`config.mk`:
```
export PLATFORM = ihp-sg13g2
export DESIGN_NAME = axi5_slave_rd_responder_flat
export DESIGN_NICKNAME = d
export VERILOG_FILES = /design/src/rtl/axi5_pkg.sv /design/src/rtl/axi5_slave_rd_responder_if.sv /design/src/rtl/axi5_rd_addr_gen.sv /design/src/rtl/axi5_slave_rd_responder.sv /design/src/flat_wrapper.sv
export SDC_FILE = /design/constraint.sdc
export NUM_CORES = 1
export LEC_CHECK = 0
export BUFFER_PORTS_ARGS = -buffer_cell sg13g2_buf_2
export CAP_MARGIN = 20
export CELL_PAD_IN_SITES_DETAIL_PLACEMENT = 1
export CELL_PAD_IN_SITES_GLOBAL_PLACEMENT = 1
export CORE_MARGIN = 20
export CORE_UTILIZATION = 37
export DETAILED_ROUTE_END_ITERATION = 6
export MAX_ROUTING_LAYER = Metal4
export PLACE_DENSITY = 0.84
export SETUP_SLACK_MARGIN = 0.15
export SLEW_MARGIN = 20
export SYNTH_ARGS = -nofsm -noshare
export SYNTH_HDL_FRONTEND = slang
export SYNTH_SLANG_ARGS = --single-unit
```
`constraint.sdc`:
```
create_clock -name aclk -period 2.45 [get_ports aclk]
set_input_delay 0.245 -clock aclk [delete_from_list [all_inputs] [get_ports aclk]]
set_output_delay 0.245 -clock aclk [all_outputs]
set_load 0.02 [all_outputs]
```
`src/rtl/axi5_pkg.sv`:
```
// Shared AXI5 encodings and the read-responder FSM state type.
package axi5_pkg;

  typedef enum logic [1:0] {
    BURST_FIXED = 2'b00,
    BURST_INCR  = 2'b01,
    BURST_WRAP  = 2'b10,
    BURST_RSVD  = 2'b11
  } burst_e;

  localparam logic [1:0] RESP_OKAY   = 2'b00;
  localparam logic [1:0] RESP_EXOKAY = 2'b01;
  localparam logic [1:0] RESP_SLVERR = 2'b10;
  localparam logic [1:0] RESP_DECERR = 2'b11;

  typedef enum logic [2:0] {
    ST_IDLE = 3'd0,
    ST_ADDR = 3'd1,
    ST_DATA = 3'd2,
    ST_RESP = 3'd3,
    ST_ERR  = 3'd4
  } rd_state_e;

endpackage

```
`src/rtl/axi5_slave_rd_responder_if.sv`:
```
// AXI5 AR/R channels plus the backend request/response port of the read responder.
interface axi5_slave_rd_responder_if #(
  parameter int AXI_ID_WIDTH       = 8,
  parameter int AXI_ADDR_WIDTH     = 32,
  parameter int AXI_DATA_WIDTH     = 32,
  parameter int AXI_USER_WIDTH     = 1,
  parameter int AXI_NSAID_WIDTH    = 4,
  parameter int AXI_MECID_WIDTH    = 16,
  parameter int AXI_MPAM_WIDTH     = 11,
  parameter int AXI_TAG_WIDTH      = 4,
  parameter int AXI_TAGOP_WIDTH    = 2,
  parameter int AXI_CHUNKNUM_WIDTH = 4
);
  localparam int CHUNK_STRB_WIDTH = (AXI_DATA_WIDTH >= 128) ? AXI_DATA_WIDTH / 128 : 1;
  localparam int TW               = AXI_TAG_WIDTH * CHUNK_STRB_WIDTH;

  logic [AXI_ID_WIDTH-1:0]       s_axi_arid;
  logic [AXI_ADDR_WIDTH-1:0]     s_axi_araddr;
  logic [7:0]                    s_axi_arlen;
  logic [2:0]                    s_axi_arsize;
  logic [1:0]                    s_axi_arburst;
  logic [2:0]                    s_axi_arprot;
  logic                          s_axi_arlock;
  logic [3:0]                    s_axi_arcache;
  logic [3:0]                    s_axi_arqos;
  logic [AXI_USER_WIDTH-1:0]     s_axi_aruser;
  logic [AXI_MPAM_WIDTH-1:0]     s_axi_armpam;
  logic                          s_axi_arunique;
  logic                          s_axi_archunken;
  logic [AXI_TAGOP_WIDTH-1:0]    s_axi_artagop;
  logic [AXI_NSAID_WIDTH-1:0]    s_axi_arnsaid;
  logic [AXI_MECID_WIDTH-1:0]    s_axi_armecid;
  logic                          s_axi_artrace;
  logic                          s_axi_arvalid;
  logic                          s_axi_arready;

  logic [AXI_ID_WIDTH-1:0]       s_axi_rid;
  logic [AXI_DATA_WIDTH-1:0]     s_axi_rdata;
  logic [1:0]                    s_axi_rresp;
  logic                          s_axi_rlast;
  logic [AXI_USER_WIDTH-1:0]     s_axi_ruser;
  logic                          s_axi_rtrace;
  logic                          s_axi_rpoison;
  logic [TW-1:0]                 s_axi_rtag;
  logic                          s_axi_rtagmatch;
  logic                          s_axi_rchunkv;
  logic [AXI_CHUNKNUM_WIDTH-1:0] s_axi_rchunknum;
  logic [CHUNK_STRB_WIDTH-1:0]   s_axi_rchunkstrb;
  logic                          s_axi_rvalid;
  logic                          s_axi_rready;

  logic                          mem_req_valid;
  logic                          mem_req_ready;
  logic [AXI_ADDR_WIDTH-1:0]     mem_req_addr;
  logic [2:0]                    mem_req_prot;
  logic [AXI_NSAID_WIDTH-1:0]    mem_req_nsaid;
  logic [AXI_MECID_WIDTH-1:0]    mem_req_mecid;
  logic                          mem_rsp_valid;
  logic                          mem_rsp_ready;
  logic [AXI_DATA_WIDTH-1:0]     mem_rsp_data;
  logic                          mem_rsp_err;
  logic                          mem_rsp_poison;
  logic [TW-1:0]                 mem_rsp_tag;

  modport slave (
    input  s_axi_arid, s_axi_araddr, s_axi_arlen, s_axi_arsize, s_axi_arburst, s_axi_arprot,
           s_axi_arlock, s_axi_arcache, s_axi_arqos, s_axi_aruser, s_axi_armpam,
           s_axi_arunique, s_axi_archunken, s_axi_artagop, s_axi_arnsaid, s_axi_armecid,
           s_axi_artrace, s_axi_arvalid, s_axi_rready,
           mem_req_ready, mem_rsp_valid, mem_rsp_data, mem_rsp_err, mem_rsp_poison, mem_rsp_tag,
    output s_axi_arready, s_axi_rid, s_axi_rdata, s_axi_rresp, s_axi_rlast, s_axi_ruser,
           s_axi_rtrace, s_axi_rpoison, s_axi_rtag, s_axi_rtagmatch, s_axi_rchunkv,
           s_axi_rchunknum, s_axi_rchunkstrb, s_axi_rvalid,
           mem_req_valid, mem_req_addr, mem_req_prot, mem_req_nsaid, mem_req_mecid, mem_rsp_ready
  );

  modport master (
    output s_axi_arid, s_axi_araddr, s_axi_arlen, s_axi_arsize, s_axi_arburst, s_axi_arprot,
           s_axi_arlock, s_axi_arcache, s_axi_arqos, s_axi_aruser, s_axi_armpam,
           s_axi_arunique, s_axi_archunken, s_axi_artagop, s_axi_arnsaid, s_axi_armecid,
           s_axi_artrace, s_axi_arvalid, s_axi_rready,
           mem_req_ready, mem_rsp_valid, mem_rsp_data, mem_rsp_err, mem_rsp_poison, mem_rsp_tag,
    input  s_axi_arready, s_axi_rid, s_axi_rdata, s_axi_rresp, s_axi_rlast, s_axi_ruser,
           s_axi_rtrace, s_axi_rpoison, s_axi_rtag, s_axi_rtagmatch, s_axi_rchunkv,
           s_axi_rchunknum, s_axi_rchunkstrb, s_axi_rvalid,
           mem_req_valid, mem_req_addr, mem_req_prot, mem_req_nsaid, mem_req_mecid, mem_rsp_ready
  );

endinterface

```
`src/rtl/axi5_rd_addr_gen.sv`:
```
// Combinational AXI next-beat address for FIXED / INCR / WRAP bursts.
module axi5_rd_addr_gen
  import axi5_pkg::*;
#(
  parameter int AXI_ADDR_WIDTH = 32
) (
  input  logic [AXI_ADDR_WIDTH-1:0] addr,
  input  logic [2:0]                size,
  input  burst_e                    burst,
  input  logic [7:0]                len,
  output logic [AXI_ADDR_WIDTH-1:0] next_addr
);
  localparam int AW = AXI_ADDR_WIDTH;

  logic [AW-1:0] step;
  logic [AW-1:0] aligned;
  logic [AW-1:0] stepped;
  logic [AW-1:0] wrap_bytes;
  logic [AW-1:0] wrap_mask;
  logic [AW-1:0] wrap_base;

  // Align to the transfer size, step one beat, and fold back into the wrap container.
  always_comb begin
    step       = AW'(1) << size;
    aligned    = addr & ~(step - AW'(1));
    stepped    = aligned + step;
    wrap_bytes = (AW'(len) + AW'(1)) << size;
    wrap_mask  = ~(wrap_bytes - AW'(1));
    wrap_base  = addr & wrap_mask;
    next_addr  = stepped;
    case (burst)
      BURST_FIXED: next_addr = addr;
      BURST_INCR:  next_addr = stepped;
      BURST_WRAP:  next_addr = ((stepped & wrap_mask) != wrap_base) ? wrap_base : stepped;
      default:     next_addr = stepped;
    endcase
  end

endmodule

```
`src/rtl/axi5_slave_rd_responder.sv`:
```
// AXI5 read responder: one AR at a time, one backend read per beat, AXI5 R sideband.
module axi5_slave_rd_responder
  import axi5_pkg::*;
#(
  parameter int          AXI_ID_WIDTH       = 8,
  parameter int          AXI_ADDR_WIDTH     = 32,
  parameter int          AXI_DATA_WIDTH     = 32,
  parameter int          AXI_USER_WIDTH     = 1,
  parameter int          AXI_NSAID_WIDTH    = 4,
  parameter int          AXI_MECID_WIDTH    = 16,
  parameter int          AXI_MPAM_WIDTH     = 11,
  parameter int          AXI_TAG_WIDTH      = 4,
  parameter int          AXI_TAGOP_WIDTH    = 2,
  parameter int          AXI_CHUNKNUM_WIDTH = 4,
  parameter logic [63:0] BASE_ADDR          = 64'h0,
  parameter logic [63:0] SIZE_BYTES         = 64'h1000
) (
  input  logic                      aclk,
  input  logic                      aresetn,
  axi5_slave_rd_responder_if.slave  bus,
  output logic                      busy
);
  localparam int         AW               = AXI_ADDR_WIDTH;
  localparam int         DW               = AXI_DATA_WIDTH;
  localparam int         CHUNK_STRB_WIDTH = (DW >= 128) ? DW / 128 : 1;
  localparam int         TW               = AXI_TAG_WIDTH * CHUNK_STRB_WIDTH;
  localparam logic [2:0] SIZE_MAX         = 3'($clog2(DW / 8));

  rd_state_e                  state_q, state_d;
  logic                       rst_done_q;
  logic [AW-1:0]              addr_q;
  logic [7:0]                 len_q;
  logic [2:0]                 size_q;
  burst_e                     burst_q;
  logic [2:0]                 prot_q;
  logic [AXI_NSAID_WIDTH-1:0] nsaid_q;
  logic [AXI_MECID_WIDTH-1:0] mecid_q;
  logic [AXI_ID_WIDTH-1:0]    id_q;
  logic                       trace_q;
  logic [7:0]                 beat_cnt_q;
  logic [DW-1:0]              data_q;
  logic [1:0]                 resp_q;
  logic                       poison_q;
  logic [TW-1:0]              tag_q;

  logic          arready, rvalid, rlast, req_valid, rsp_ready;
  logic          ar_hs, r_hs;
  logic          decerr, slverr;
  logic [1:0]    ar_resp;
  logic [64:0]   ar_addr_ext, win_lo, win_hi;
  logic [AW-1:0] next_addr;
  burst_e        ar_burst;

  axi5_rd_addr_gen #(.AXI_ADDR_WIDTH(AW)) u_addr_gen (
    .addr      (addr_q),
    .size      (size_q),
    .burst     (burst_q),
    .len       (len_q),
    .next_addr (next_addr)
  );

  // Classify the incoming AR: window decode first, then size/burst/wrap-length legality.
  always_comb begin
    ar_burst    = burst_e'(bus.s_axi_arburst);
    ar_addr_ext = 65'(bus.s_axi_araddr);
    win_lo      = 65'(BASE_ADDR);
    win_hi      = 65'(BASE_ADDR) + 65'(SIZE_BYTES);
    decerr      = (ar_addr_ext < win_lo) || (ar_addr_ext >= win_hi);
    slverr      = (bus.s_axi_arsize > SIZE_MAX) || (ar_burst == BURST_RSVD) ||
                  ((ar_burst == BURST_WRAP) && !(bus.s_axi_arlen inside {8'd1, 8'd3, 8'd7, 8'd15}));
    ar_resp     = decerr ? RESP_DECERR : (slverr ? RESP_SLVERR : RESP_OKAY);
  end

  // State register; rst_done_q keeps arready low for the whole reset window.
  always_ff @(posedge aclk) begin
    if (!aresetn) begin
      state_q    <= ST_IDLE;
      rst_done_q <= 1'b0;
    end else begin
      state_q    <= state_d;
      rst_done_q <= 1'b1;
    end
  end

  // Next-state and handshake outputs.
  always_comb begin
    state_d   = state_q;
    arready   = 1'b0;
    req_valid = 1'b0;
    rsp_ready = 1'b0;
    rvalid    = 1'b0;
    case (state_q)
      ST_IDLE: begin
        arready = rst_done_q;
        if (rst_done_q && bus.s_axi_arvalid) state_d = (decerr || slverr) ? ST_ERR : ST_ADDR;
      end
      ST_ADDR: begin
        req_valid = 1'b1;
        if (bus.mem_req_ready) state_d = ST_DATA;
      end
      ST_DATA: begin
        rsp_ready = 1'b1;
        if (bus.mem_rsp_valid) state_d = ST_RESP;
      end
      ST_RESP: begin
        rvalid = 1'b1;
        if (bus.s_axi_rready) state_d = (beat_cnt_q == 8'd0) ? ST_IDLE : ST_ADDR;
      end
      ST_ERR: begin
        rvalid = 1'b1;
        if (bus.s_axi_rready && (beat_cnt_q == 8'd0)) state_d = ST_IDLE;
      end
      default: state_d = ST_IDLE;
    endcase
  end

  assign ar_hs = arready && bus.s_axi_arvalid;
  assign r_hs  = rvalid && bus.s_axi_rready;
  assign rlast = rvalid && (beat_cnt_q == 8'd0);

  // Burst context capture, per-beat response registers and address walk.
  always_ff @(posedge aclk) begin
    if (!aresetn) begin
      addr_q     <= '0;
      len_q      <= '0;
      size_q     <= '0;
      burst_q    <= BURST_FIXED;
      prot_q     <= '0;
      nsaid_q    <= '0;
      mecid_q    <= '0;
      id_q       <= '0;
      trace_q    <= 1'b0;
      beat_cnt_q <= '0;
      data_q     <= '0;
      resp_q     <= RESP_OKAY;
      poison_q   <= 1'b0;
      tag_q      <= '0;
    end else begin
      if (ar_hs) begin
        addr_q     <= bus.s_axi_araddr;
        len_q      <= bus.s_axi_arlen;
        size_q     <= bus.s_axi_arsize;
        burst_q    <= ar_burst;
        prot_q     <= bus.s_axi_arprot;
        nsaid_q    <= bus.s_axi_arnsaid;
        mecid_q    <= bus.s_axi_armecid;
        id_q       <= bus.s_axi_arid;
        trace_q    <= bus.s_axi_artrace;
        beat_cnt_q <= bus.s_axi_arlen;
        data_q     <= '0;
        resp_q     <= ar_resp;
        poison_q   <= 1'b0;
        tag_q      <= '0;
      end
      if ((state_q == ST_DATA) && bus.mem_rsp_valid) begin
        data_q   <= bus.mem_rsp_data;
        resp_q   <= bus.mem_rsp_err ? RESP_SLVERR : RESP_OKAY;
        poison_q <= bus.mem_rsp_poison;
        tag_q    <= bus.mem_rsp_tag;
      end
      if (r_hs && (beat_cnt_q != 8'd0)) begin
        beat_cnt_q <= beat_cnt_q - 8'd1;
        if (state_q == ST_RESP) addr_q <= next_addr;
      end
    end
  end

  assign busy                 = (state_q != ST_IDLE);
  assign bus.s_axi_arready    = arready;
  assign bus.s_axi_rvalid     = rvalid;
  assign bus.s_axi_rid        = id_q;
  assign bus.s_axi_rdata      = data_q;
  assign bus.s_axi_rresp      = resp_q;
  assign bus.s_axi_rlast      = rlast;
  assign bus.s_axi_ruser      = '0;
  assign bus.s_axi_rtrace     = trace_q;
  assign bus.s_axi_rpoison    = poison_q;
  assign bus.s_axi_rtag       = tag_q;
  assign bus.s_axi_rtagmatch  = 1'b0;
  assign bus.s_axi_rchunkv    = 1'b0;
  assign bus.s_axi_rchunknum  = '0;
  assign bus.s_axi_rchunkstrb = '0;
  assign bus.mem_req_valid    = req_valid;
  assign bus.mem_req_addr     = addr_q;
  assign bus.mem_req_prot     = prot_q;
  assign bus.mem_req_nsaid    = nsaid_q;
  assign bus.mem_req_mecid    = mecid_q;
  assign bus.mem_rsp_ready    = rsp_ready;

endmodule

```
`src/flat_wrapper.sv`:
```
// flat-port wrapper written by rule: the top's interface ports become plain ports
module axi5_slave_rd_responder_flat import axi5_pkg::*;
#(
  parameter int          AXI_ID_WIDTH       = 8,
  parameter int          AXI_ADDR_WIDTH     = 32,
  parameter int          AXI_DATA_WIDTH     = 32,
  parameter int          AXI_USER_WIDTH     = 1,
  parameter int          AXI_NSAID_WIDTH    = 4,
  parameter int          AXI_MECID_WIDTH    = 16,
  parameter int          AXI_MPAM_WIDTH     = 11,
  parameter int          AXI_TAG_WIDTH      = 4,
  parameter int          AXI_TAGOP_WIDTH    = 2,
  parameter int          AXI_CHUNKNUM_WIDTH = 4,
  parameter logic [63:0] BASE_ADDR          = 64'h0,
  parameter logic [63:0] SIZE_BYTES         = 64'h1000
)
  (aclk, aresetn, busy, bus_s_axi_arid, bus_s_axi_araddr, bus_s_axi_arlen, bus_s_axi_arsize, bus_s_axi_arburst, bus_s_axi_arprot, bus_s_axi_arlock, bus_s_axi_arcache, bus_s_axi_arqos, bus_s_axi_aruser, bus_s_axi_armpam, bus_s_axi_arunique, bus_s_axi_archunken, bus_s_axi_artagop, bus_s_axi_arnsaid, bus_s_axi_armecid, bus_s_axi_artrace, bus_s_axi_arvalid, bus_s_axi_rready, bus_mem_req_ready, bus_mem_rsp_valid, bus_mem_rsp_data, bus_mem_rsp_err, bus_mem_rsp_poison, bus_mem_rsp_tag, bus_s_axi_arready, bus_s_axi_rid, bus_s_axi_rdata, bus_s_axi_rresp, bus_s_axi_rlast, bus_s_axi_ruser, bus_s_axi_rtrace, bus_s_axi_rpoison, bus_s_axi_rtag, bus_s_axi_rtagmatch, bus_s_axi_rchunkv, bus_s_axi_rchunknum, bus_s_axi_rchunkstrb, bus_s_axi_rvalid, bus_mem_req_valid, bus_mem_req_addr, bus_mem_req_prot, bus_mem_req_nsaid, bus_mem_req_mecid, bus_mem_rsp_ready);
  axi5_slave_rd_responder_if #(.AXI_ID_WIDTH(AXI_ID_WIDTH), .AXI_ADDR_WIDTH(AXI_ADDR_WIDTH), .AXI_DATA_WIDTH(AXI_DATA_WIDTH), .AXI_USER_WIDTH(AXI_USER_WIDTH), .AXI_NSAID_WIDTH(AXI_NSAID_WIDTH), .AXI_MECID_WIDTH(AXI_MECID_WIDTH), .AXI_MPAM_WIDTH(AXI_MPAM_WIDTH), .AXI_TAG_WIDTH(AXI_TAG_WIDTH), .AXI_TAGOP_WIDTH(AXI_TAGOP_WIDTH), .AXI_CHUNKNUM_WIDTH(AXI_CHUNKNUM_WIDTH)) bus_i ();
  input  logic aclk;
  input  logic aresetn;
  output logic busy;
  input wire logic [$bits(bus_i.s_axi_arid)-1:0] bus_s_axi_arid;
  input wire logic [$bits(bus_i.s_axi_araddr)-1:0] bus_s_axi_araddr;
  input wire logic [$bits(bus_i.s_axi_arlen)-1:0] bus_s_axi_arlen;
  input wire logic [$bits(bus_i.s_axi_arsize)-1:0] bus_s_axi_arsize;
  input wire logic [$bits(bus_i.s_axi_arburst)-1:0] bus_s_axi_arburst;
  input wire logic [$bits(bus_i.s_axi_arprot)-1:0] bus_s_axi_arprot;
  input wire logic [$bits(bus_i.s_axi_arlock)-1:0] bus_s_axi_arlock;
  input wire logic [$bits(bus_i.s_axi_arcache)-1:0] bus_s_axi_arcache;
  input wire logic [$bits(bus_i.s_axi_arqos)-1:0] bus_s_axi_arqos;
  input wire logic [$bits(bus_i.s_axi_aruser)-1:0] bus_s_axi_aruser;
  input wire logic [$bits(bus_i.s_axi_armpam)-1:0] bus_s_axi_armpam;
  input wire logic [$bits(bus_i.s_axi_arunique)-1:0] bus_s_axi_arunique;
  input wire logic [$bits(bus_i.s_axi_archunken)-1:0] bus_s_axi_archunken;
  input wire logic [$bits(bus_i.s_axi_artagop)-1:0] bus_s_axi_artagop;
  input wire logic [$bits(bus_i.s_axi_arnsaid)-1:0] bus_s_axi_arnsaid;
  input wire logic [$bits(bus_i.s_axi_armecid)-1:0] bus_s_axi_armecid;
  input wire logic [$bits(bus_i.s_axi_artrace)-1:0] bus_s_axi_artrace;
  input wire logic [$bits(bus_i.s_axi_arvalid)-1:0] bus_s_axi_arvalid;
  input wire logic [$bits(bus_i.s_axi_rready)-1:0] bus_s_axi_rready;
  input wire logic [$bits(bus_i.mem_req_ready)-1:0] bus_mem_req_ready;
  input wire logic [$bits(bus_i.mem_rsp_valid)-1:0] bus_mem_rsp_valid;
  input wire logic [$bits(bus_i.mem_rsp_data)-1:0] bus_mem_rsp_data;
  input wire logic [$bits(bus_i.mem_rsp_err)-1:0] bus_mem_rsp_err;
  input wire logic [$bits(bus_i.mem_rsp_poison)-1:0] bus_mem_rsp_poison;
  input wire logic [$bits(bus_i.mem_rsp_tag)-1:0] bus_mem_rsp_tag;
  output wire logic [$bits(bus_i.s_axi_arready)-1:0] bus_s_axi_arready;
  output wire logic [$bits(bus_i.s_axi_rid)-1:0] bus_s_axi_rid;
  output wire logic [$bits(bus_i.s_axi_rdata)-1:0] bus_s_axi_rdata;
  output wire logic [$bits(bus_i.s_axi_rresp)-1:0] bus_s_axi_rresp;
  output wire logic [$bits(bus_i.s_axi_rlast)-1:0] bus_s_axi_rlast;
  output wire logic [$bits(bus_i.s_axi_ruser)-1:0] bus_s_axi_ruser;
  output wire logic [$bits(bus_i.s_axi_rtrace)-1:0] bus_s_axi_rtrace;
  output wire logic [$bits(bus_i.s_axi_rpoison)-1:0] bus_s_axi_rpoison;
  output wire logic [$bits(bus_i.s_axi_rtag)-1:0] bus_s_axi_rtag;
  output wire logic [$bits(bus_i.s_axi_rtagmatch)-1:0] bus_s_axi_rtagmatch;
  output wire logic [$bits(bus_i.s_axi_rchunkv)-1:0] bus_s_axi_rchunkv;
  output wire logic [$bits(bus_i.s_axi_rchunknum)-1:0] bus_s_axi_rchunknum;
  output wire logic [$bits(bus_i.s_axi_rchunkstrb)-1:0] bus_s_axi_rchunkstrb;
  output wire logic [$bits(bus_i.s_axi_rvalid)-1:0] bus_s_axi_rvalid;
  output wire logic [$bits(bus_i.mem_req_valid)-1:0] bus_mem_req_valid;
  output wire logic [$bits(bus_i.mem_req_addr)-1:0] bus_mem_req_addr;
  output wire logic [$bits(bus_i.mem_req_prot)-1:0] bus_mem_req_prot;
  output wire logic [$bits(bus_i.mem_req_nsaid)-1:0] bus_mem_req_nsaid;
  output wire logic [$bits(bus_i.mem_req_mecid)-1:0] bus_mem_req_mecid;
  output wire logic [$bits(bus_i.mem_rsp_ready)-1:0] bus_mem_rsp_ready;
  assign bus_i.s_axi_arid = bus_s_axi_arid;
  assign bus_i.s_axi_araddr = bus_s_axi_araddr;
  assign bus_i.s_axi_arlen = bus_s_axi_arlen;
  assign bus_i.s_axi_arsize = bus_s_axi_arsize;
  assign bus_i.s_axi_arburst = bus_s_axi_arburst;
  assign bus_i.s_axi_arprot = bus_s_axi_arprot;
  assign bus_i.s_axi_arlock = bus_s_axi_arlock;
  assign bus_i.s_axi_arcache = bus_s_axi_arcache;
  assign bus_i.s_axi_arqos = bus_s_axi_arqos;
  assign bus_i.s_axi_aruser = bus_s_axi_aruser;
  assign bus_i.s_axi_armpam = bus_s_axi_armpam;
  assign bus_i.s_axi_arunique = bus_s_axi_arunique;
  assign bus_i.s_axi_archunken = bus_s_axi_archunken;
  assign bus_i.s_axi_artagop = bus_s_axi_artagop;
  assign bus_i.s_axi_arnsaid = bus_s_axi_arnsaid;
  assign bus_i.s_axi_armecid = bus_s_axi_armecid;
  assign bus_i.s_axi_artrace = bus_s_axi_artrace;
  assign bus_i.s_axi_arvalid = bus_s_axi_arvalid;
  assign bus_i.s_axi_rready = bus_s_axi_rready;
  assign bus_i.mem_req_ready = bus_mem_req_ready;
  assign bus_i.mem_rsp_valid = bus_mem_rsp_valid;
  assign bus_i.mem_rsp_data = bus_mem_rsp_data;
  assign bus_i.mem_rsp_err = bus_mem_rsp_err;
  assign bus_i.mem_rsp_poison = bus_mem_rsp_poison;
  assign bus_i.mem_rsp_tag = bus_mem_rsp_tag;
  assign bus_s_axi_arready = bus_i.s_axi_arready;
  assign bus_s_axi_rid = bus_i.s_axi_rid;
  assign bus_s_axi_rdata = bus_i.s_axi_rdata;
  assign bus_s_axi_rresp = bus_i.s_axi_rresp;
  assign bus_s_axi_rlast = bus_i.s_axi_rlast;
  assign bus_s_axi_ruser = bus_i.s_axi_ruser;
  assign bus_s_axi_rtrace = bus_i.s_axi_rtrace;
  assign bus_s_axi_rpoison = bus_i.s_axi_rpoison;
  assign bus_s_axi_rtag = bus_i.s_axi_rtag;
  assign bus_s_axi_rtagmatch = bus_i.s_axi_rtagmatch;
  assign bus_s_axi_rchunkv = bus_i.s_axi_rchunkv;
  assign bus_s_axi_rchunknum = bus_i.s_axi_rchunknum;
  assign bus_s_axi_rchunkstrb = bus_i.s_axi_rchunkstrb;
  assign bus_s_axi_rvalid = bus_i.s_axi_rvalid;
  assign bus_mem_req_valid = bus_i.mem_req_valid;
  assign bus_mem_req_addr = bus_i.mem_req_addr;
  assign bus_mem_req_prot = bus_i.mem_req_prot;
  assign bus_mem_req_nsaid = bus_i.mem_req_nsaid;
  assign bus_mem_req_mecid = bus_i.mem_req_mecid;
  assign bus_mem_rsp_ready = bus_i.mem_rsp_ready;
  axi5_slave_rd_responder #(.AXI_ID_WIDTH(AXI_ID_WIDTH), .AXI_ADDR_WIDTH(AXI_ADDR_WIDTH), .AXI_DATA_WIDTH(AXI_DATA_WIDTH), .AXI_USER_WIDTH(AXI_USER_WIDTH), .AXI_NSAID_WIDTH(AXI_NSAID_WIDTH), .AXI_MECID_WIDTH(AXI_MECID_WIDTH), .AXI_MPAM_WIDTH(AXI_MPAM_WIDTH), .AXI_TAG_WIDTH(AXI_TAG_WIDTH), .AXI_TAGOP_WIDTH(AXI_TAGOP_WIDTH), .AXI_CHUNKNUM_WIDTH(AXI_CHUNKNUM_WIDTH), .BASE_ADDR(BASE_ADDR), .SIZE_BYTES(SIZE_BYTES)) u_core (.aclk(aclk), .aresetn(aresetn), .bus(bus_i), .busy(busy));
endmodule
```
`ihp-sg13g2_excerpts/config.mk`:
```
# Excerpt of ihp-sg13g2/config.mk
# A value set with ?= is a default, which the design's own settings replace.
export DONT_USE_CELLS += \
sg13g2_lgcp_1 \
sg13g2_sighold \
sg13g2_slgcp_1 \
sg13g2_dfrbp_2
export CORE_MARGIN ?= 17.5
export PLACE_DENSITY ?= 0.65
export MIN_ROUTING_LAYER    ?= Metal2
export MAX_ROUTING_LAYER    ?= Metal5
```
`ihp-sg13g2_excerpts/tech.lef`:
```
# Excerpt of ihp-sg13g2/lef/sg13g2_tech.lef
LAYER Metal1
  TYPE ROUTING ;
  DIRECTION HORIZONTAL ;
  PITCH 0.42 ;
  WIDTH 0.16 ;
END Metal1
LAYER Metal2
  TYPE ROUTING ;
  DIRECTION VERTICAL ;
  PITCH 0.48 ;
  WIDTH 0.20 ;
END Metal2
LAYER Metal3
  TYPE ROUTING ;
  DIRECTION HORIZONTAL ;
  PITCH 0.42 ;
  WIDTH 0.20 ;
END Metal3
LAYER Metal4
  TYPE ROUTING ;
  DIRECTION VERTICAL ;
  PITCH 0.48 ;
  WIDTH 0.20 ;
END Metal4
LAYER Metal5
  TYPE ROUTING ;
  DIRECTION HORIZONTAL ;
  PITCH 0.42 ;
  WIDTH 0.20 ;
END Metal5
# Excerpt of ihp-sg13g2/lef/sg13g2_stdcell.lef
SITE CoreSite
  CLASS CORE ;
  SIZE 0.48 BY 3.78 ;
END CoreSite
```
`ihp-sg13g2_excerpts/setRC.tcl`:
```
# Excerpt of ihp-sg13g2/setRC.tcl
# kohm/um and pF/um, for estimates until the routed wires are extracted.
set_layer_rc -layer Metal2 -resistance 2.53519E-03 -capacitance 1.69121E-04
set_layer_rc -layer Metal3 -resistance 1.54329E-03 -capacitance 1.82832E-04
set_layer_rc -layer Metal4 -resistance 6.31424E-04 -capacitance 1.66454E-04
set_layer_rc -layer Metal5 -resistance 6.84051E-04 -capacitance 8.57431E-05
set_wire_rc -signal -resistance 2.07259E-03 -capacitance 1.73072E-04
set_wire_rc -clock -resistance 2.48603E-03 -capacitance 1.44812E-04
```
`ihp-sg13g2_excerpts/cells.lib`:
```
/* Excerpt of the cell library that the flow read, with its values unchanged. It holds, for a
   selection of cell families, the type with the most total area after synthesis of the first run.
   It also covers part of the worst setup path after layout of the first run. Some of that path's
   arcs have their delay table, in full. Where several tables fit an arc's edges, the slowest sets
   its delay; tables that set no delay on this path are left out. Further tables are examples, with
   their first few index points only. Other cells, attributes and tables are omitted. */
/* ihp-sg13g2/lib/sg13g2_stdcell_typ_1p20V_25C.lib */
library (sg13g2_stdcell_typ_1p20V_25C) {
  delay_model : table_lookup;
  capacitive_load_unit (1,pf);
  leakage_power_unit : "1pW";
  time_unit : "1ns";
  voltage_unit : "1V";
  input_threshold_pct_fall : 50;
  input_threshold_pct_rise : 50;
  nom_temperature : 25;
  nom_voltage : 1.2;
  output_threshold_pct_fall : 50;
  output_threshold_pct_rise : 50;
  slew_lower_threshold_pct_fall : 20;
  slew_lower_threshold_pct_rise : 20;
  slew_upper_threshold_pct_fall : 80;
  slew_upper_threshold_pct_rise : 80;
  operating_conditions (sg13g2_stdcell_typ_1p20V_25C) {
    process : 1;
    temperature : 25;
    voltage : 1.2;
  }
  power_lut_template (POWER_7x7ds1) {
    variable_1 : input_transition_time;
    variable_2 : total_output_net_capacitance;
  }
  lu_table_template (TIMING_DELAY_7x7ds1) {
    variable_1 : input_net_transition;
    variable_2 : total_output_net_capacitance;
  }
  power_lut_template (passive_POWER_7x1ds1) {
    variable_1 : input_transition_time;
  }
  cell (sg13g2_a21oi_1) {
    area : 9.072;
    cell_leakage_power : 114.477;
    pin (Y) {
      direction : "output";
      function : "!((A1*A2)+B1)";
      max_capacitance : 0.3;
    }
    pin (A1) {
      direction : "input";
      capacitance : 0.00301392;
      rise_capacitance : 0.00298592;
      fall_capacitance : 0.00304192;
    }
    pin (A2) {
      direction : "input";
      capacitance : 0.00304949;
      rise_capacitance : 0.00309582;
      fall_capacitance : 0.00300316;
    }
    pin (B1) {
      direction : "input";
      capacitance : 0.00287829;
      rise_capacitance : 0.0029488;
      fall_capacitance : 0.00280779;
    }
  }
  cell (sg13g2_a221oi_1) {
    area : 14.5152;
    pin (Y) {
      direction : "output";
      function : "!((A1*A2)+(B1*B2)+C1)";
      max_capacitance : 0.3;
      timing () {
        related_pin : "A1";
        timing_sense : negative_unate;
        timing_type : combinational;
        when : "(A2 * B1 * !B2 * !C1)";
        cell_rise (TIMING_DELAY_7x7ds1) {
          index_1 ("0.0186, 0.0966, 0.174, 0.3294, 0.6408, 1.263, 2.5074");
          index_2 ("0.001, 0.0234, 0.039, 0.0648, 0.108, 0.18, 0.3");
          values ( \
            "0.10679, 0.30735, 0.444921, 0.671691, 1.05128, 1.68375, 2.7378", \
            "0.135137, 0.3378, 0.475713, 0.703604, 1.08316, 1.71695, 2.77014", \
            "0.154811, 0.360753, 0.498959, 0.72667, 1.1073, 1.73988, 2.79421", \
            "0.183059, 0.401952, 0.541986, 0.770378, 1.15091, 1.784, 2.83895", \
            "0.219355, 0.471195, 0.61993, 0.854234, 1.2376, 1.87153, 2.92674", \
            "0.256057, 0.574737, 0.74316, 0.998888, 1.39894, 2.04265, 3.09675", \
            "0.29415, 0.717137, 0.92849, 1.22462, 1.67253, 2.3567, 3.43885" \
          );
        }
      }
    }
    pin (A1) {
      direction : "input";
      capacitance : 0.00296655;
      rise_capacitance : 0.00294125;
      fall_capacitance : 0.00299185;
    }
    pin (A2) {
      direction : "input";
      capacitance : 0.00300247;
      rise_capacitance : 0.00305076;
      fall_capacitance : 0.00295419;
    }
    pin (B1) {
      direction : "input";
      capacitance : 0.00292453;
      rise_capacitance : 0.00291621;
      fall_capacitance : 0.00293285;
    }
    pin (B2) {
      direction : "input";
      capacitance : 0.00302059;
      rise_capacitance : 0.00308525;
      fall_capacitance : 0.00295594;
    }
    pin (C1) {
      direction : "input";
      capacitance : 0.0028559;
      rise_capacitance : 0.00293337;
      fall_capacitance : 0.00277843;
    }
  }
  cell (sg13g2_buf_1) {
    area : 7.2576;
    pin (X) {
      direction : "output";
      function : "A";
      max_capacitance : 0.3;
      timing () {
        related_pin : "A";
        timing_sense : positive_unate;
        timing_type : combinational;
        cell_rise (TIMING_DELAY_7x7ds1) {
          index_1 ("0.0186, 0.0966, 0.174, 0.3294, 0.6408, 1.263, 2.5074");
          index_2 ("0.001, 0.0234, 0.039, 0.0648, 0.108, 0.18, 0.3");
          values ( \
            "0.0497009, 0.115315, 0.158891, 0.230819, 0.350969, 0.551218, 0.884669", \
            "0.0829743, 0.149228, 0.192875, 0.26469, 0.385024, 0.585176, 0.91895", \
            "0.103788, 0.170779, 0.214343, 0.286279, 0.406452, 0.606907, 0.940268", \
            "0.132908, 0.202704, 0.246186, 0.317797, 0.437829, 0.63809, 0.971759", \
            "0.172056, 0.249008, 0.292117, 0.363637, 0.483223, 0.683356, 1.01661", \
            "0.224761, 0.315172, 0.358203, 0.429152, 0.5489, 0.747993, 1.08054", \
            "0.295565, 0.406667, 0.45348, 0.525325, 0.64542, 0.845755, 1.1786" \
          );
        }
      }
    }
    pin (A) {
      direction : "input";
      capacitance : 0.00226339;
      rise_capacitance : 0.00229273;
      fall_capacitance : 0.00223405;
    }
  }
  cell (sg13g2_dfrbpq_1) {
    area : 48.9888;
    cell_leakage_power : 510.516;
    pin (Q) {
      direction : "output";
      function : "IQ";
      max_capacitance : 0.3;
    }
    pin (CLK) {
      direction : "input";
      capacitance : 0.00276968;
      rise_capacitance : 0.00296935;
      fall_capacitance : 0.00253673;
      internal_power () {
        rise_power (passive_POWER_7x1ds1) {
          index_1 ("0.0186, 0.0966, 0.174");
          values ( \
            "0.0110468, 0.0106605, 0.0106869" \
          );
        }
      }
    }
    pin (D) {
      direction : "input";
      capacitance : 0.00141962;
      rise_capacitance : 0.00140953;
      fall_capacitance : 0.00142972;
    }
    pin (RESET_B) {
      direction : "input";
      capacitance : 0.00508666;
      rise_capacitance : 0.00509659;
      fall_capacitance : 0.00507838;
    }
    ff (IQ,IQN) {
      clear : "RESET_B'";
      clocked_on : "CLK";
      next_state : "D";
    }
  }
  cell (sg13g2_nand2_1) {
    area : 7.2576;
    cell_leakage_power : 81.2456;
    pin (Y) {
      direction : "output";
      function : "!(A*B)";
      max_capacitance : 0.3;
      internal_power () {
        related_pin : "B";
        rise_power (POWER_7x7ds1) {
          index_1 ("0.0186, 0.0966");
          index_2 ("0.001, 0.0234, 0.039");
          values ( \
            "0.00191815, 0.00206323, 0.00203896", \
            "0.00176814, 0.00192937, 0.00193448" \
          );
        }
      }
    }
    pin (A) {
      direction : "input";
      capacitance : 0.00288593;
      rise_capacitance : 0.00292764;
      fall_capacitance : 0.00284422;
    }
    pin (B) {
      direction : "input";
      capacitance : 0.00297812;
      rise_capacitance : 0.00309603;
      fall_capacitance : 0.0028602;
    }
  }
  cell (sg13g2_nand2_2) {
    area : 10.8864;
    pin (Y) {
      direction : "output";
      function : "!(A*B)";
      max_capacitance : 0.6;
      timing () {
        related_pin : "B";
        timing_sense : negative_unate;
        timing_type : combinational;
        cell_fall (TIMING_DELAY_7x7ds1) {
          index_1 ("0.0186, 0.0966, 0.174, 0.3294, 0.6408, 1.263, 2.5074");
          index_2 ("0.001, 0.0468, 0.078, 0.1296, 0.216, 0.36, 0.6");
          values ( \
            "0.0335398, 0.133185, 0.199677, 0.309473, 0.493418, 0.799786, 1.31017", \
            "0.0573555, 0.170153, 0.237361, 0.347459, 0.53152, 0.838136, 1.34871", \
            "0.0707263, 0.201703, 0.271956, 0.383336, 0.567648, 0.874229, 1.38559", \
            "0.0874377, 0.253501, 0.332187, 0.450887, 0.638709, 0.946017, 1.45676", \
            "0.109149, 0.33448, 0.431088, 0.567201, 0.771483, 1.08904, 1.60204", \
            "0.141235, 0.454795, 0.580609, 0.752435, 0.993675, 1.34648, 1.8855", \
            "0.190172, 0.620193, 0.797667, 1.02807, 1.33693, 1.76615, 2.37824" \
          );
        }
      }
    }
    pin (A) {
      direction : "input";
      capacitance : 0.00559162;
      rise_capacitance : 0.00568422;
      fall_capacitance : 0.00549903;
    }
    pin (B) {
      direction : "input";
      capacitance : 0.00571313;
      rise_capacitance : 0.00595231;
      fall_capacitance : 0.00547395;
    }
  }
}
```
The excerpt's cells in the synthesized netlist of the first run

Instances and area:

| library cell     | number | total area (sq um) |
|---|---|---|
| dfrbpq_1         | 128    | 6270.6 |
| nand2_1          | 146    | 1059.6 |
| a21oi_1          | 108    | 979.8 |
| buf_1            | 95     | 689.5 |
| a221oi_1         | 23     | 333.8 |
| other types (31) | 603    | 5953.8 |
| all cells        | 1103   | 15287.1 |

Slew, load and delay along the final worst setup path of the first run

Extracted parasitics: loads include the wires, and delays are computed at the effective capacitance, not at the whole load.

Kind: register to register
Launch clock arrival: 0.3617 ns

Arc by arc:

| library cell | pins   | transitions | wire delay to the input (ns) | slew at the input (ns) | output load (pF) | arc delay (ns) | arrival at the output (ns) |
|---|---|---|---|---|---|---|---|
| dfrbpq_2     | CLK->Q | rise->fall  | 0.0000                       | 0.0249                 | 0.0266           | 0.2046         | 0.5663 |
| buf_2        | A->X   | fall->fall  | 0.0002                       | 0.0532                 | 0.0108           | 0.0903         | 0.6568 |
| o21ai_1      | A2->Y  | fall->rise  | 0.0002                       | 0.0299                 | 0.0161           | 0.1699         | 0.8270 |
| buf_1        | A->X   | rise->rise  | 0.0003                       | 0.1874                 | 0.0060           | 0.1212         | 0.9485 |
| buf_2        | A->X   | rise->rise  | 0.0001                       | 0.0393                 | 0.0132           | 0.0847         | 1.0332 |
| nand2_2      | B->Y   | rise->fall  | 0.0001                       | 0.0380                 | 0.0110           | 0.0619         | 1.0953 |
| a221oi_1     | A1->Y  | fall->rise  | 0.0002                       | 0.0685                 | 0.0083           | 0.1908         | 1.2863 |
| nand3_1      | C->Y   | rise->fall  | 0.0001                       | 0.1679                 | 0.0146           | 0.1894         | 1.4758 |
| buf_2        | A->X   | fall->fall  | 0.0003                       | 0.1605                 | 0.0087           | 0.1278         | 1.6039 |
| nand4_1      | C->Y   | fall->rise  | 0.0001                       | 0.0314                 | 0.0056           | 0.0520         | 1.6561 |
| buf_4        | A->X   | rise->rise  | 0.0001                       | 0.0678                 | 0.0373           | 0.1269         | 1.7830 |
| buf_8        | A->X   | rise->rise  | 0.0005                       | 0.0534                 | 0.0098           | 0.0762         | 1.8596 |
| nor4_2       | D->Y   | rise->fall  | 0.0002                       | 0.0202                 | 0.0186           | 0.0442         | 1.9040 |
| nand2b_1     | B->Y   | fall->rise  | 0.0005                       | 0.0550                 | 0.0082           | 0.0616         | 1.9660 |
| buf_1        | A->X   | rise->rise  | 0.0001                       | 0.0519                 | 0.0073           | 0.0824         | 2.0484 |
| nand4_1      | D->Y   | rise->fall  | 0.0001                       | 0.0394                 | 0.0128           | 0.1842         | 2.2327 |
| buf_2        | A->X   | fall->fall  | 0.0001                       | 0.1745                 | 0.0302           | 0.1622         | 2.3950 |
| a21oi_1      | A1->Y  | fall->rise  | 0.0006                       | 0.0617                 | 0.0082           | 0.1045         | 2.5001 |
| mux2_1       | S->X   | rise->fall  | 0.0001                       | 0.1079                 | 0.0036           | 0.1826         | 2.6828 |
| a21o_1       | A2->X  | fall->fall  | 0.0000                       | 0.0375                 | 0.0037           | 0.1158         | 2.7986 |

Data arrival time: 2.7986 ns
Required time: 2.7049 ns
Slack: -0.0937 ns

==> summary.json, run 1 <==
{
  "clk_pin_slew": {"value": 0.03, "unit": "ns"},
  "yosys_warnings": {"value": 1},
  "io_buffer_count": {"value": 229},
  "yosys_register_bits": {"value": 128},
  "critPathLaunchType": {"value": "flip-flop"},
  "cts_tree": {"value": "done"},
  "power.static_leakage": {"value": 1180, "unit": "nW"},
  "rsz_0062_raised_after_global_routing": {"value": "true"},
  "layout.cells.most_common_list": {"value": "259 x sg13g2_buf_2, 184 x sg13g2_buf_1, 143 x sg13g2_nand2_1"},
  "grtUsageTotal": {"value": 0.145},
  "grt_antenna_before_repair": {"value": 0},
  "worst_path_dominant_cell_family": {"value": "buffers and inverters"},
  "max_slew.worst_pin.slew": {"value": 0.443, "unit": "ns"},
  "wl_metal3": {"value": 19400, "unit": "microns"},
  "layout.cells.most_common": {"value": "sg13g2_buf_2"},
  "post_synth.cell_area_avg": {"value": 13.9, "unit": "sq um"},
  "holdCritPathClass": {"value": "primary input to flip-flop"},
  "power_density": {"value": 318, "unit": "nW/um^2"},
  "worst_ep_required_time": {"value": 2.70, "unit": "ns"},
  "worst_slew_margin_rel": {"value": 0.823},
  "final_max_slew_viol_count": {"value": 0},
  "filler_cell_count": {"value": 2992},
  "ys_seq_area_frac": {"value": 0.410},
  "die_width": {"value": 243, "unit": "microns"},
  "ys_dominant_reg_cell": {"value": "sg13g2_dfrbpq_1"},
  "drive_gt1_frac": {"value": 0.219},
  "timing_worst_setup_path_type": {"value": "flip-flop to flip-flop"},
  "syn-instance-count": {"value": 1103},
  "detail-route-antenna-nets": {"value": 0},
  "drc_errors": {"value": 0},
  "wl_per_instance": {"value": 29.7, "unit": "microns"},
  "final_util": {"value": 0.513},
  "fmaxAchievable": {"value": 0.393, "unit": "GHz"},
  "worst-path-max-fanout": {"value": 6},
  "boundaryPins": {"value": 263},
  "violations": {"value": "max-fanout violations, negative setup slack"},
  "worst_path_most_repeated_cell": {"value": "sg13g2_buf_2"},
  "outcome": {"value": "finished, violations left"},
  "synth.top_cells.by_area": {"value": "sg13g2_dfrbpq_1 41%, sg13g2_nand2_1 6.9%, sg13g2_a21oi_1 6.4%, sg13g2_nor2_1 6.2%, sg13g2_a22oi_1 5.3%"},
  "arrival": {"value": 2.80, "unit": "ns"},
  "synth_top_area_cell": {"value": "sg13g2_dfrbpq_1"},
  "detail_route.vias_per_cell": {"value": 6.07},
  "place_congestion": {"value": 0.753},
  "crit_chain": {"value": "buf_2, o21ai_1, buf_1, buf_2, nand2_2, a221oi_1, nand3_1, buf_2, nand4_1, buf_4, buf_8, nor4_2, nand2b_1, buf_1, nand4_1, buf_2, a21oi_1, mux2_1, a21o_1"},
  "setup.worst_path.end_class": {"value": "flip-flop"},
  "row_count": {"value": 53},
  "fanout_violations": {"value": 1},
  "postRouteWirelength": {"value": 48100, "unit": "microns"},
  "clk-insertion-delay-late": {"value": 0.37, "unit": "ns"},
  "post_synth_num_cell_types": {"value": 36},
  "cts_buffers": {"value": 49},
  "area_growth_syn_to_layout": {"value": 36.4, "unit": "%"},
  "grt_pass1_wl": {"value": 71900, "unit": "microns"},
  "cts_htree_levels": {"value": 5},
  "vias_in_the_first_global_route": {"value": 10000},
  "setup_viol": {"value": 14},
  "initial_utilization": {"value": 0.376},
  "final_min_period_over_clock_period": {"value": 1.04},
  "max_cap_viol_count": {"value": 0},
  "die-area": {"value": 59200, "unit": "sq um"},
  "post_synthesis_instance_area": {"value": 15300, "unit": "sq um"},
  "grt.overflow.total": {"value": 0},
  "core_area": {"value": 40700, "unit": "sq um"},
  "layout_min_cycle_time": {"value": 2.54, "unit": "ns"},
  "cts_sinks": {"value": 128},
  "ir_worst_vdd": {"value": 9.82, "unit": "mV"},
  "place.detailed.hpwl": {"value": 37700, "unit": "microns"},
  "n_antenna_cell": {"value": 0},
  "place_worst_setup_slack": {"value": -0.0635, "unit": "ns"},
  "post-route-worst-setup-slack": {"value": -0.0937, "unit": "ns"},
  "cts_root_buffer": {"value": "sg13g2_buf_8"},
  "overall_die_height": {"value": 243, "unit": "microns"},
  "clock_path_buffers": {"value": 3},
  "synth_top_area_frac": {"value": 0.410},
  "critical_path_buf_inv_count": {"value": 8},
  "final_nets": {"value": 1770},
  "firstDrtPassIters": {"value": 4},
  "finalClockSkew": {"value": 0.0102, "unit": "ns"},
  "slowest_stage": {"value": "sg13g2_dfrbpq_2"},
  "critical-path-max-stage-delay": {"value": 0.20, "unit": "ns"},
  "initialDrtViolationCount": {"value": 651},
  "route.vias.total": {"value": 9859},
  "tap_cells": {"value": 0},
  "grt_start_max_net_pins": {"value": 17},
  "wirelength_metal2": {"value": 26200, "unit": "microns"},
  "hold_viol_final": {"value": 0},
  "route.metal4.wl": {"value": 2510, "unit": "microns"}
}
[timing repair]
action                     CTS  global route
pin swaps                   23            21
gates cloned                 0             0
setup buffers               31            13
hold endpoints to repair     0             1
hold buffers                 0             1
resized for setup           28            30
setup endpoints to repair   18            32
[path summary, 6_finish.rpt]
path	startpoint	to	depth (start not counted)	slack, ns
max	u_core.size_q[0]	u_core.bus.mem_req_addr[13]	19	-0.09
min reg2reg	u_core.bus.mem_req_mecid[12]	u_core.bus.mem_req_mecid[12]	2	0.29
min	bus_s_axi_arid[3]	u_core.bus.s_axi_rid[3]	3	0.05
max reg2reg	u_core.size_q[0]	u_core.bus.mem_req_addr[13]	19	-0.09
[where the power goes]
| group | switching [mW] | internal (mW) | total [mW] |
|---|---|---|---|
| combinational | 0.506 | 0.339 | 0.845 |
| sequential | 0.0693 | 2.97 | 3.04 |
| clock | 0.805 | 1.94 | 2.74 |
[cell type report]
type                            instances  area [sq um]  area share
Clock buffer                           50          1510      0.0724
Tie cell                              136           987      0.0473
Sequential cell                       128          6280       0.301
Timing Repair Buffer                  456          3960       0.190
Inverter                               31           171     0.00818
Multi-Input combinational cell        822          7950       0.381
[worst min-delay path, delay by kind of cell]
kind                   cells  cell delay, ns
buffers and inverters      1            0.06
AO/OA/AOI/OAI              1            0.05
AND/OR/NAND/NOR            1            0.03
[Yosys cell counts, drive strengths merged (15+ instances only)]
| master | count |
|---|---|
| nor3 | 33 |
| and2 | 25 |
| buf | 120 |
| o21ai | 79 |
| a22oi | 75 |
| a21o | 16 |
| mux2 | 22 |
| nand4 | 16 |
| nand2 | 146 |
| nand3 | 32 |
| a21oi | 108 |
| dfrbpq | 128 |
| nand2b | 15 |
| nor2 | 130 |
| a221oi | 23 |
| inv | 31 |
| nor4 | 21 |
[through the flow]
| step | hold WS, ns | power (mW) | cell area [sq um] | instances | TNS, ns |
|---|---|---|---|---|---|
| after floorplan | 0.277 | 3.52 | 16300 | 1237 | 0 |
| after global placement | 0.286 | 3.81 | 18700 | 1528 | 0 |
| after detailed placement | 0.291 | 3.85 | 18700 | 1528 | -0.415 |
| after CTS | 0.000488 | 6.61 | 20600 | 1609 | 0 |
| after global routing | 0.0311 | 6.85 | 20900 | 1623 | -2.56 |
| final | 0.0536 | 6.63 | 20900 | 1623 | -0.767 |
[sequential cells by signal (all words and copies together) (netlist names)]
register,flops
u_core.size_q,3
u_core.bus.s_axi_rresp,2
u_core.burst_q,2
u_core.len_q,8
u_core.state_q,3
u_core.bus.s_axi_rdata,32
u_core.bus.mem_req_prot,3
u_core.bus.s_axi_rtag,4
u_core.beat_cnt_q,8
u_core.bus.mem_req_mecid,16
u_core.bus.mem_req_addr,32
u_core.rst_done_q,1
u_core.bus.s_axi_rid,8
u_core.bus.s_axi_rtrace,1
u_core.bus.mem_req_nsaid,4
u_core.bus.s_axi_rpoison,1
[metal layers]
metal / vias up / GRT usage / part of all wire
Metal4: 0 / 0.00618 / 0.052
Metal2: 4638 / 0.277 / 0.54
Metal1: 4859 / - / -
Metal5: - / - / 0
Metal3: 362 / 0.151 / 0.40
[cell families after synthesis]
group           Yosys count  synth area share
simple gates            489             0.276
compound gates          301             0.199
buf+inv                 151            0.0777
flops                   128             0.410
mux                      22            0.0261
xor+xnor                 10           0.00950
other cells               2          0.000950
No activity file was read; power rests on OpenSTA's default activity.
==> run 2, diff against run 1 <==
--- a/config.mk
+++ b/config.mk
@@ -15,5 +15,4 @@
 export MAX_ROUTING_LAYER = Metal4
 export PLACE_DENSITY = 0.84
-export SETUP_SLACK_MARGIN = 0.15
 export SLEW_MARGIN = 20
 export SYNTH_ARGS = -nofsm -noshare
==> constraint.sdc (replaced) <==
create_clock -name aclk -period 2.45 [get_ports aclk]
set_input_delay 0.1225 -clock aclk [delete_from_list [all_inputs] [get_ports aclk]]
set_output_delay 0.1225 -clock aclk [all_outputs]
set_load 0.02 [all_outputs]
==> summary.json, run 2 (same netlist as run 1, synthesis figures left out) <==
{
  "clk-insertion-delay-late": {"value": 0.38, "unit": "ns"},
  "n_antenna_cell": {"value": 0},
  "ir_worst_vdd": {"value": 8.64, "unit": "mV"},
  "timing.hold.worst_path_depth": {"value": 3},
  "area_growth_syn_to_layout": {"value": 44.3, "unit": "%"},
  "row_count": {"value": 53},
  "detail-route-antenna-nets": {"value": 0},
  "grt_pass1_wl": {"value": 80000, "unit": "microns"},
  "vias_in_the_first_global_route": {"value": 10600},
  "power.static_leakage": {"value": 1120, "unit": "nW"},
  "cts_htree_levels": {"value": 5},
  "firstDrtPassIters": {"value": 5},
  "postRouteWirelength": {"value": 54200, "unit": "microns"},
  "place_congestion": {"value": 0.764},
  "core_area": {"value": 40700, "unit": "sq um"},
  "final_max_slew_viol_count": {"value": 0},
  "worst_ep_required_time": {"value": 2.67, "unit": "ns"},
  "placed_instances": {"value": 1527},
  "cts_root_buffer": {"value": "sg13g2_buf_8"},
  "finalNonFillerCells": {"value": 1685},
  "setup_viol": {"value": 10},
  "wl_per_instance": {"value": 32.2, "unit": "microns"},
  "detail_route.vias_per_cell": {"value": 6.20},
  "critPathLaunchType": {"value": "flip-flop"},
  "die-area": {"value": 59200, "unit": "sq um"},
  "ff2ff_path_depth": {"value": 14},
  "fmaxAchievable": {"value": 0.389, "unit": "GHz"},
  "setup.worst_path.end_class": {"value": "flip-flop"},
  "clock_path_buffers": {"value": 3},
  "clk_pin_slew": {"value": 0.03, "unit": "ns"},
  "cts_tree": {"value": "done"},
  "final_nets": {"value": 1833},
  "rsz_0062_raised_after_global_routing": {"value": "true"},
  "io_buffer_count": {"value": 229},
  "timing_worst_setup_path_type": {"value": "flip-flop to flip-flop"},
  "filler_cell_count": {"value": 2925},
  "cts_sinks": {"value": 128},
  "final_min_period_over_clock_period": {"value": 1.05},
  "overall_die_height": {"value": 243, "unit": "microns"},
  "arrival": {"value": 2.79, "unit": "ns"},
  "drc_errors": {"value": 0},
  "boundaryPins": {"value": 263},
  "worst_slew_margin_rel": {"value": 0.861},
  "fanout_violations": {"value": 1},
  "power_density": {"value": 306, "unit": "nW/um^2"},
  "crit-reg2reg-launch": {"value": "u_core.len_q[3]"},
  "hold_path.startpoint": {"value": "bus_s_axi_araddr[9]"},
  "initial_utilization": {"value": 0.376},
  "route.vias.total": {"value": 10500},
  "worst_setup_path_startpoint": {"value": "u_core.len_q[3]"},
  "worst-path-max-fanout": {"value": 6},
  "tap_cells": {"value": 0},
  "reg2reg_slack": {"value": -0.12, "unit": "ns"},
  "die_width": {"value": 243, "unit": "microns"},
  "cts_buffers": {"value": 49},
  "violations": {"value": "max-fanout violations, negative setup slack"},
  "final_util": {"value": 0.542},
  "whs": {"value": 0.0254, "unit": "ns"},
  "layout.cells.most_common": {"value": "sg13g2_buf_2"},
  "layout.cells.most_common_list": {"value": "255 x sg13g2_buf_2, 164 x sg13g2_buf_1, 146 x sg13g2_nand2_1"},
  "grtUsageTotal": {"value": 0.164},
  "grt.overflow.total": {"value": 0},
  "max_cap_viol_count": {"value": 0},
  "outcome": {"value": "finished, violations left"},
  "post-route-worst-setup-slack": {"value": -0.121, "unit": "ns"},
  "drive_gt1_frac": {"value": 0.207},
  "layout_min_cycle_time": {"value": 2.57, "unit": "ns"},
  "hold_viol_final": {"value": 0},
  "initialDrtViolationCount": {"value": 693},
  "grt_start_max_net_pins": {"value": 17},
  "finalClockSkew": {"value": 0.0227, "unit": "ns"},
  "holdCritPathClass": {"value": "primary input to flip-flop"},
  "grt_antenna_before_repair": {"value": 0},
  "max_slew.worst_pin.slew": {"value": 0.349, "unit": "ns"},
  "place.detailed.hpwl": {"value": 37700, "unit": "microns"}
}
==> run 2: cell count changes in the layout (fill, tap and decap cells not counted), sizes merged <==
cell and delta:
dlygate4sd3 +90, buf -28
==> run 2: per-stage QoR <==
stage	cell area, sq um	worst slack [ns]	TNS [ns]	total power [mW]
floorplan	16300	0.0878	0	3.52
global placement	18700	-0.00776	-0.00776	3.81
detailed placement	18700	-0.114	-0.744	3.84
CTS	21700	0.00406	0	6.68
global route	22100	-0.405	-4.63	6.98
finish	22100	-0.121	-0.538	6.75
==> run 2: timing repair <==
action,in CTS,in global routing
endpoints found under the setup margin,16,31
endpoints found under the hold margin,92,2
resized for setup,10,42
setup buffers,3,15
pin swaps,7,38
hold buffers,89,2
==> run 2: worst paths after layout <==
| kind | end |
|---|---|
| worst max-delay path | u_core.bus.mem_req_addr[9] |
| worst min-delay path | u_core.bus.mem_req_addr[9] |
| worst max register to register | u_core.bus.mem_req_addr[9] |
| worst min register to register | u_core.bus.mem_req_mecid[5] |
==> run 2: cell type report <==
class | instances | area [sq um] | area share
flip-flops and latches | 128 | 6280 | 0.285
clock buffers | 49 | 1500 | 0.0682
inverters | 31 | 176 | 0.00798
multi-input cells | 822 | 7940 | 0.360
repair buffers | 519 | 5170 | 0.234
tie cells | 136 | 987 | 0.0448
==> run 2: where the power goes <==
group	internal, mW	switching, mW
clock network	1.93	0.822
registers	2.97	0.0753
logic	0.397	0.545
==> run 2: worst max-delay path, cell delays in order, from the launching register on <==
cell             delay [ns]
sg13g2_dfrbpq_2        0.20
sg13g2_buf_2           0.09
sg13g2_mux2_1          0.12
sg13g2_o21ai_1         0.14
sg13g2_o21ai_1         0.11
sg13g2_a221oi_1        0.29
sg13g2_nand4_1         0.16
sg13g2_buf_2           0.14
sg13g2_o21ai_1         0.13
sg13g2_and4_2          0.22
sg13g2_nand4_1         0.19
sg13g2_o21ai_1         0.17
sg13g2_buf_4           0.16
sg13g2_nand3_1         0.11
sg13g2_a221oi_1        0.17
==> run 2: per-layer routing <==
metal / up-vias / track usage / share of wire / routed length, microns
Metal1: 4987 / - / - / -
Metal2: 5025 / 0.310 / 0.53 / 28900
Metal3: 438 / 0.167 / 0.40 / 21800
Metal4: 0 / 0.0127 / 0.065 / 3540
Metal5: - / - / 0 / 0
==> run 3, diff against run 2 <==
Settings changed: ABC_AREA set to 1, CORE_UTILIZATION 37 to 36, PLACE_DENSITY 0.84 to 0.82.
==> summary.json, run 3 <==
{
  "outcome": {"value": "finished, violations left"},
  "violations": {"value": "max-fanout violations, negative setup slack"},
  "timing_worst_setup_path_type": {"value": "flip-flop to flip-flop"},
  "clock_path_buffers": {"value": 3},
  "worst_ep_required_time": {"value": 2.69, "unit": "ns"},
  "setup.worst_path.end_class": {"value": "flip-flop"},
  "grt_antenna_before_repair": {"value": 0},
  "drc_errors": {"value": 0},
  "post_synthesis_instance_area": {"value": 14400, "unit": "sq um"},
  "boundaryPins": {"value": 263},
  "cts_htree_levels": {"value": 5},
  "power.static_leakage": {"value": 1070, "unit": "nW"},
  "area_taken_by_multi_input_logic_gates": {"value": 6810, "unit": "sq um"},
  "place_worst_setup_slack": {"value": -0.0553, "unit": "ns"},
  "row_count": {"value": 52},
  "place.detailed.hpwl": {"value": 33500, "unit": "microns"},
  "placed_instances": {"value": 1468},
  "cts_buffers": {"value": 49},
  "yosys.area_share.simple": {"value": 0.251},
  "seqCellArea": {"value": 6280, "unit": "sq um"},
  "filler_cell_count": {"value": 2828},
  "firstDrtPassIters": {"value": 7},
  "syn-instance-count": {"value": 1043},
  "grt_start_max_net_pins": {"value": 17},
  "yosys_warnings": {"value": 1},
  "post_synth_num_cell_types": {"value": 37},
  "holdCritPathClass": {"value": "primary input to flip-flop"},
  "grt.overflow.total": {"value": 0},
  "worst_path_most_repeated_cell": {"value": "sg13g2_nand3_1"},
  "synth_top_area_cell": {"value": "sg13g2_dfrbpq_1"},
  "detail-route-antenna-nets": {"value": 0},
  "finalNonFillerCells": {"value": 1669},
  "final_nets": {"value": 1817},
  "io_buffer_count": {"value": 229},
  "cts_tree": {"value": "done"},
  "slowest_stage": {"value": "sg13g2_dfrbpq_2"},
  "worst_slew_margin_rel": {"value": 0.877},
  "die-area": {"value": 57700, "unit": "sq um"},
  "setup_viol": {"value": 15},
  "synthXorXnorAreaFrac": {"value": 0.0262},
  "route.vias.total": {"value": 9701},
  "post-route-worst-setup-slack": {"value": -0.125, "unit": "ns"},
  "layout_min_cycle_time": {"value": 2.58, "unit": "ns"},
  "synth_compound_gate_area_share": {"value": 0.187},
  "fmaxAchievable": {"value": 0.388, "unit": "GHz"},
  "area_growth_syn_to_layout": {"value": 48.0, "unit": "%"},
  "place_congestion": {"value": 0.776},
  "max_slew.worst_pin.slew": {"value": 0.308, "unit": "ns"},
  "critical-path-max-stage-delay": {"value": 0.20, "unit": "ns"},
  "overall_die_height": {"value": 240, "unit": "microns"},
  "cts_root_buffer": {"value": "sg13g2_buf_8"},
  "n_antenna_cell": {"value": 0},
  "synth.mux.area_fraction": {"value": 0},
  "drive_gt1_frac": {"value": 0.233},
  "arrival": {"value": 2.81, "unit": "ns"},
  "synth_comb_area_leader": {"value": "simple AND/OR/NAND/NOR gates"},
  "clk_pin_slew": {"value": 0.03, "unit": "ns"},
  "synth.top_cells.by_area": {"value": "sg13g2_dfrbpq_1 43%, sg13g2_a21oi_1 7.9%, sg13g2_nand2_1 6.2%, sg13g2_nor2_1 5.5%, sg13g2_o21ai_1 5.0%"},
  "postRouteWirelength": {"value": 51400, "unit": "microns"},
  "cts_sinks": {"value": 128},
  "ff2ff_path_depth": {"value": 25},
  "finalClockSkew": {"value": 0.0102, "unit": "ns"},
  "grt_pass1_wl": {"value": 74800, "unit": "microns"},
  "worst-path-max-fanout": {"value": 5},
  "post_synth.cell_area_avg": {"value": 13.8, "unit": "sq um"},
  "clk-insertion-delay-late": {"value": 0.37, "unit": "ns"},
  "power_density": {"value": 387, "unit": "nW/um^2"},
  "initialDrtViolationCount": {"value": 745},
  "layout.cells.most_common_list": {"value": "243 x sg13g2_buf_2, 172 x sg13g2_buf_1, 128 x sg13g2_tiehi"},
  "wl_per_instance": {"value": 30.8, "unit": "microns"},
  "groute.layer.metal2.usage": {"value": 0.311},
  "cell_with_the_most_instances_after_synthesis": {"value": "sg13g2_dfrbpq_1"},
  "tap_cells": {"value": 0},
  "reg2reg_slack": {"value": -0.13, "unit": "ns"},
  "hold_viol_final": {"value": 0},
  "grt.metal3_usage": {"value": 0.154},
  "max_cap_viol_count": {"value": 0},
  "ys_dominant_reg_cell": {"value": "sg13g2_dfrbpq_1"},
  "final_max_slew_viol_count": {"value": 0},
  "grtUsageTotal": {"value": 0.157},
  "core_area": {"value": 39200, "unit": "sq um"},
  "fanout_violations": {"value": 1},
  "vias_in_the_first_global_route": {"value": 9785},
  "groute.layer.metal4.usage": {"value": 0.00775},
  "critPathLaunchType": {"value": "flip-flop"},
  "die_width": {"value": 240, "unit": "microns"},
  "initial_utilization": {"value": 0.368},
  "ir_worst_vdd": {"value": 9.71, "unit": "mV"},
  "rsz_0062_raised_after_global_routing": {"value": "true"},
  "yosys_register_bits": {"value": 128},
  "timing.hold.worst_path_depth": {"value": 3},
  "most_crowded_layer_after_global_routing": {"value": "Metal2"},
  "final_util": {"value": 0.544},
  "detail_route.vias_per_cell": {"value": 5.81},
  "final_min_period_over_clock_period": {"value": 1.05},
  "ys_top_cells_by_count": {"value": "128 x sg13g2_dfrbpq_1, 126 x sg13g2_a21oi_1, 124 x sg13g2_nand2_1"},
  "layout.cells.most_common": {"value": "sg13g2_buf_2"},
  "ys_seq_area_frac": {"value": 0.435},
  "synth_top_area_frac": {"value": 0.435}
}
==> run 3: per-layer routing <==
| metal | vias up | wire (microns) |
|---|---|---|
| Metal1 | 4722 | - |
| Metal2 | 4590 | 28700 |
| Metal3 | 389 | 19800 |
| Metal4 | 0 | 2930 |
| Metal5 | - | 0 |
==> run 3: area by class of cell <==
class / count / share of cell area
timing repair buffer: 514 / 0.239
multi-input combinational: 728 / 0.319
inverter: 114 / 0.0310
clock buffer: 49 / 0.0704
tie: 136 / 0.0462
sequential: 128 / 0.294
==> run 3: stage by stage <==
step / power (mW) / TNS, ns / hold WS [ns] / instance area [sq um]
after floorplan: 4.50 / 0 / 0.155 / 15400
after global routing: 8.60 / -5.58 / 0.00509 / 21400
after detailed placement: 5.14 / -0.165 / 0.290 / 17700
after global placement: 5.08 / 0 / 0.287 / 17700
after CTS: 8.05 / -0.130 / 0.00312 / 20800
final: 8.26 / -1.15 / 0.0182 / 21400
==> run 3: final timing paths <==
check                             from                     endpoint
setup / recovery       u_core.len_q[1]  u_core.bus.mem_req_addr[12]
hold / removal    bus_s_axi_araddr[25]  u_core.bus.mem_req_addr[25]
setup reg to reg       u_core.len_q[1]  u_core.bus.mem_req_addr[12]
hold reg to reg   u_core.beat_cnt_q[3]         u_core.beat_cnt_q[3]
==> run 3: timing repair <==
item	CTS	global route
pin swaps	18	34
hold buffers	89	1
setup buffers	20	49
setup endpoints to repair	19	31
resized for setup	18	40
hold endpoints to repair	93	1
==> run 3: critical path: cells and delay by family (launching register included) <==
| family | cells | cell delay (ns) |
|---|---|---|
| AND/OR/NAND/NOR | 17 | 1.51 |
| buffers and inverters | 4 | 0.43 |
| flip-flops | 1 | 0.20 |
| AO/OA/AOI/OAI | 3 | 0.19 |
| XOR/XNOR | 1 | 0.12 |
==> run 3: cells by family after synthesis <==
family                    count (synthesis)
DFF                                     128
and+or+nand+nor                         427
other                                     2
AOI/OAI and AO/OA                       275
buffers and inverters                   185
xor gates and xnor gates                 26
==> run 3: report_power, final <==
| group | switching (mW) | internal, mW | total, mW |
|---|---|---|---|
| Clock | 0.887 | 1.93 | 2.82 |
| Sequential | 0.184 | 3.24 | 3.42 |
| Combinational | 1.21 | 0.798 | 2.01 |
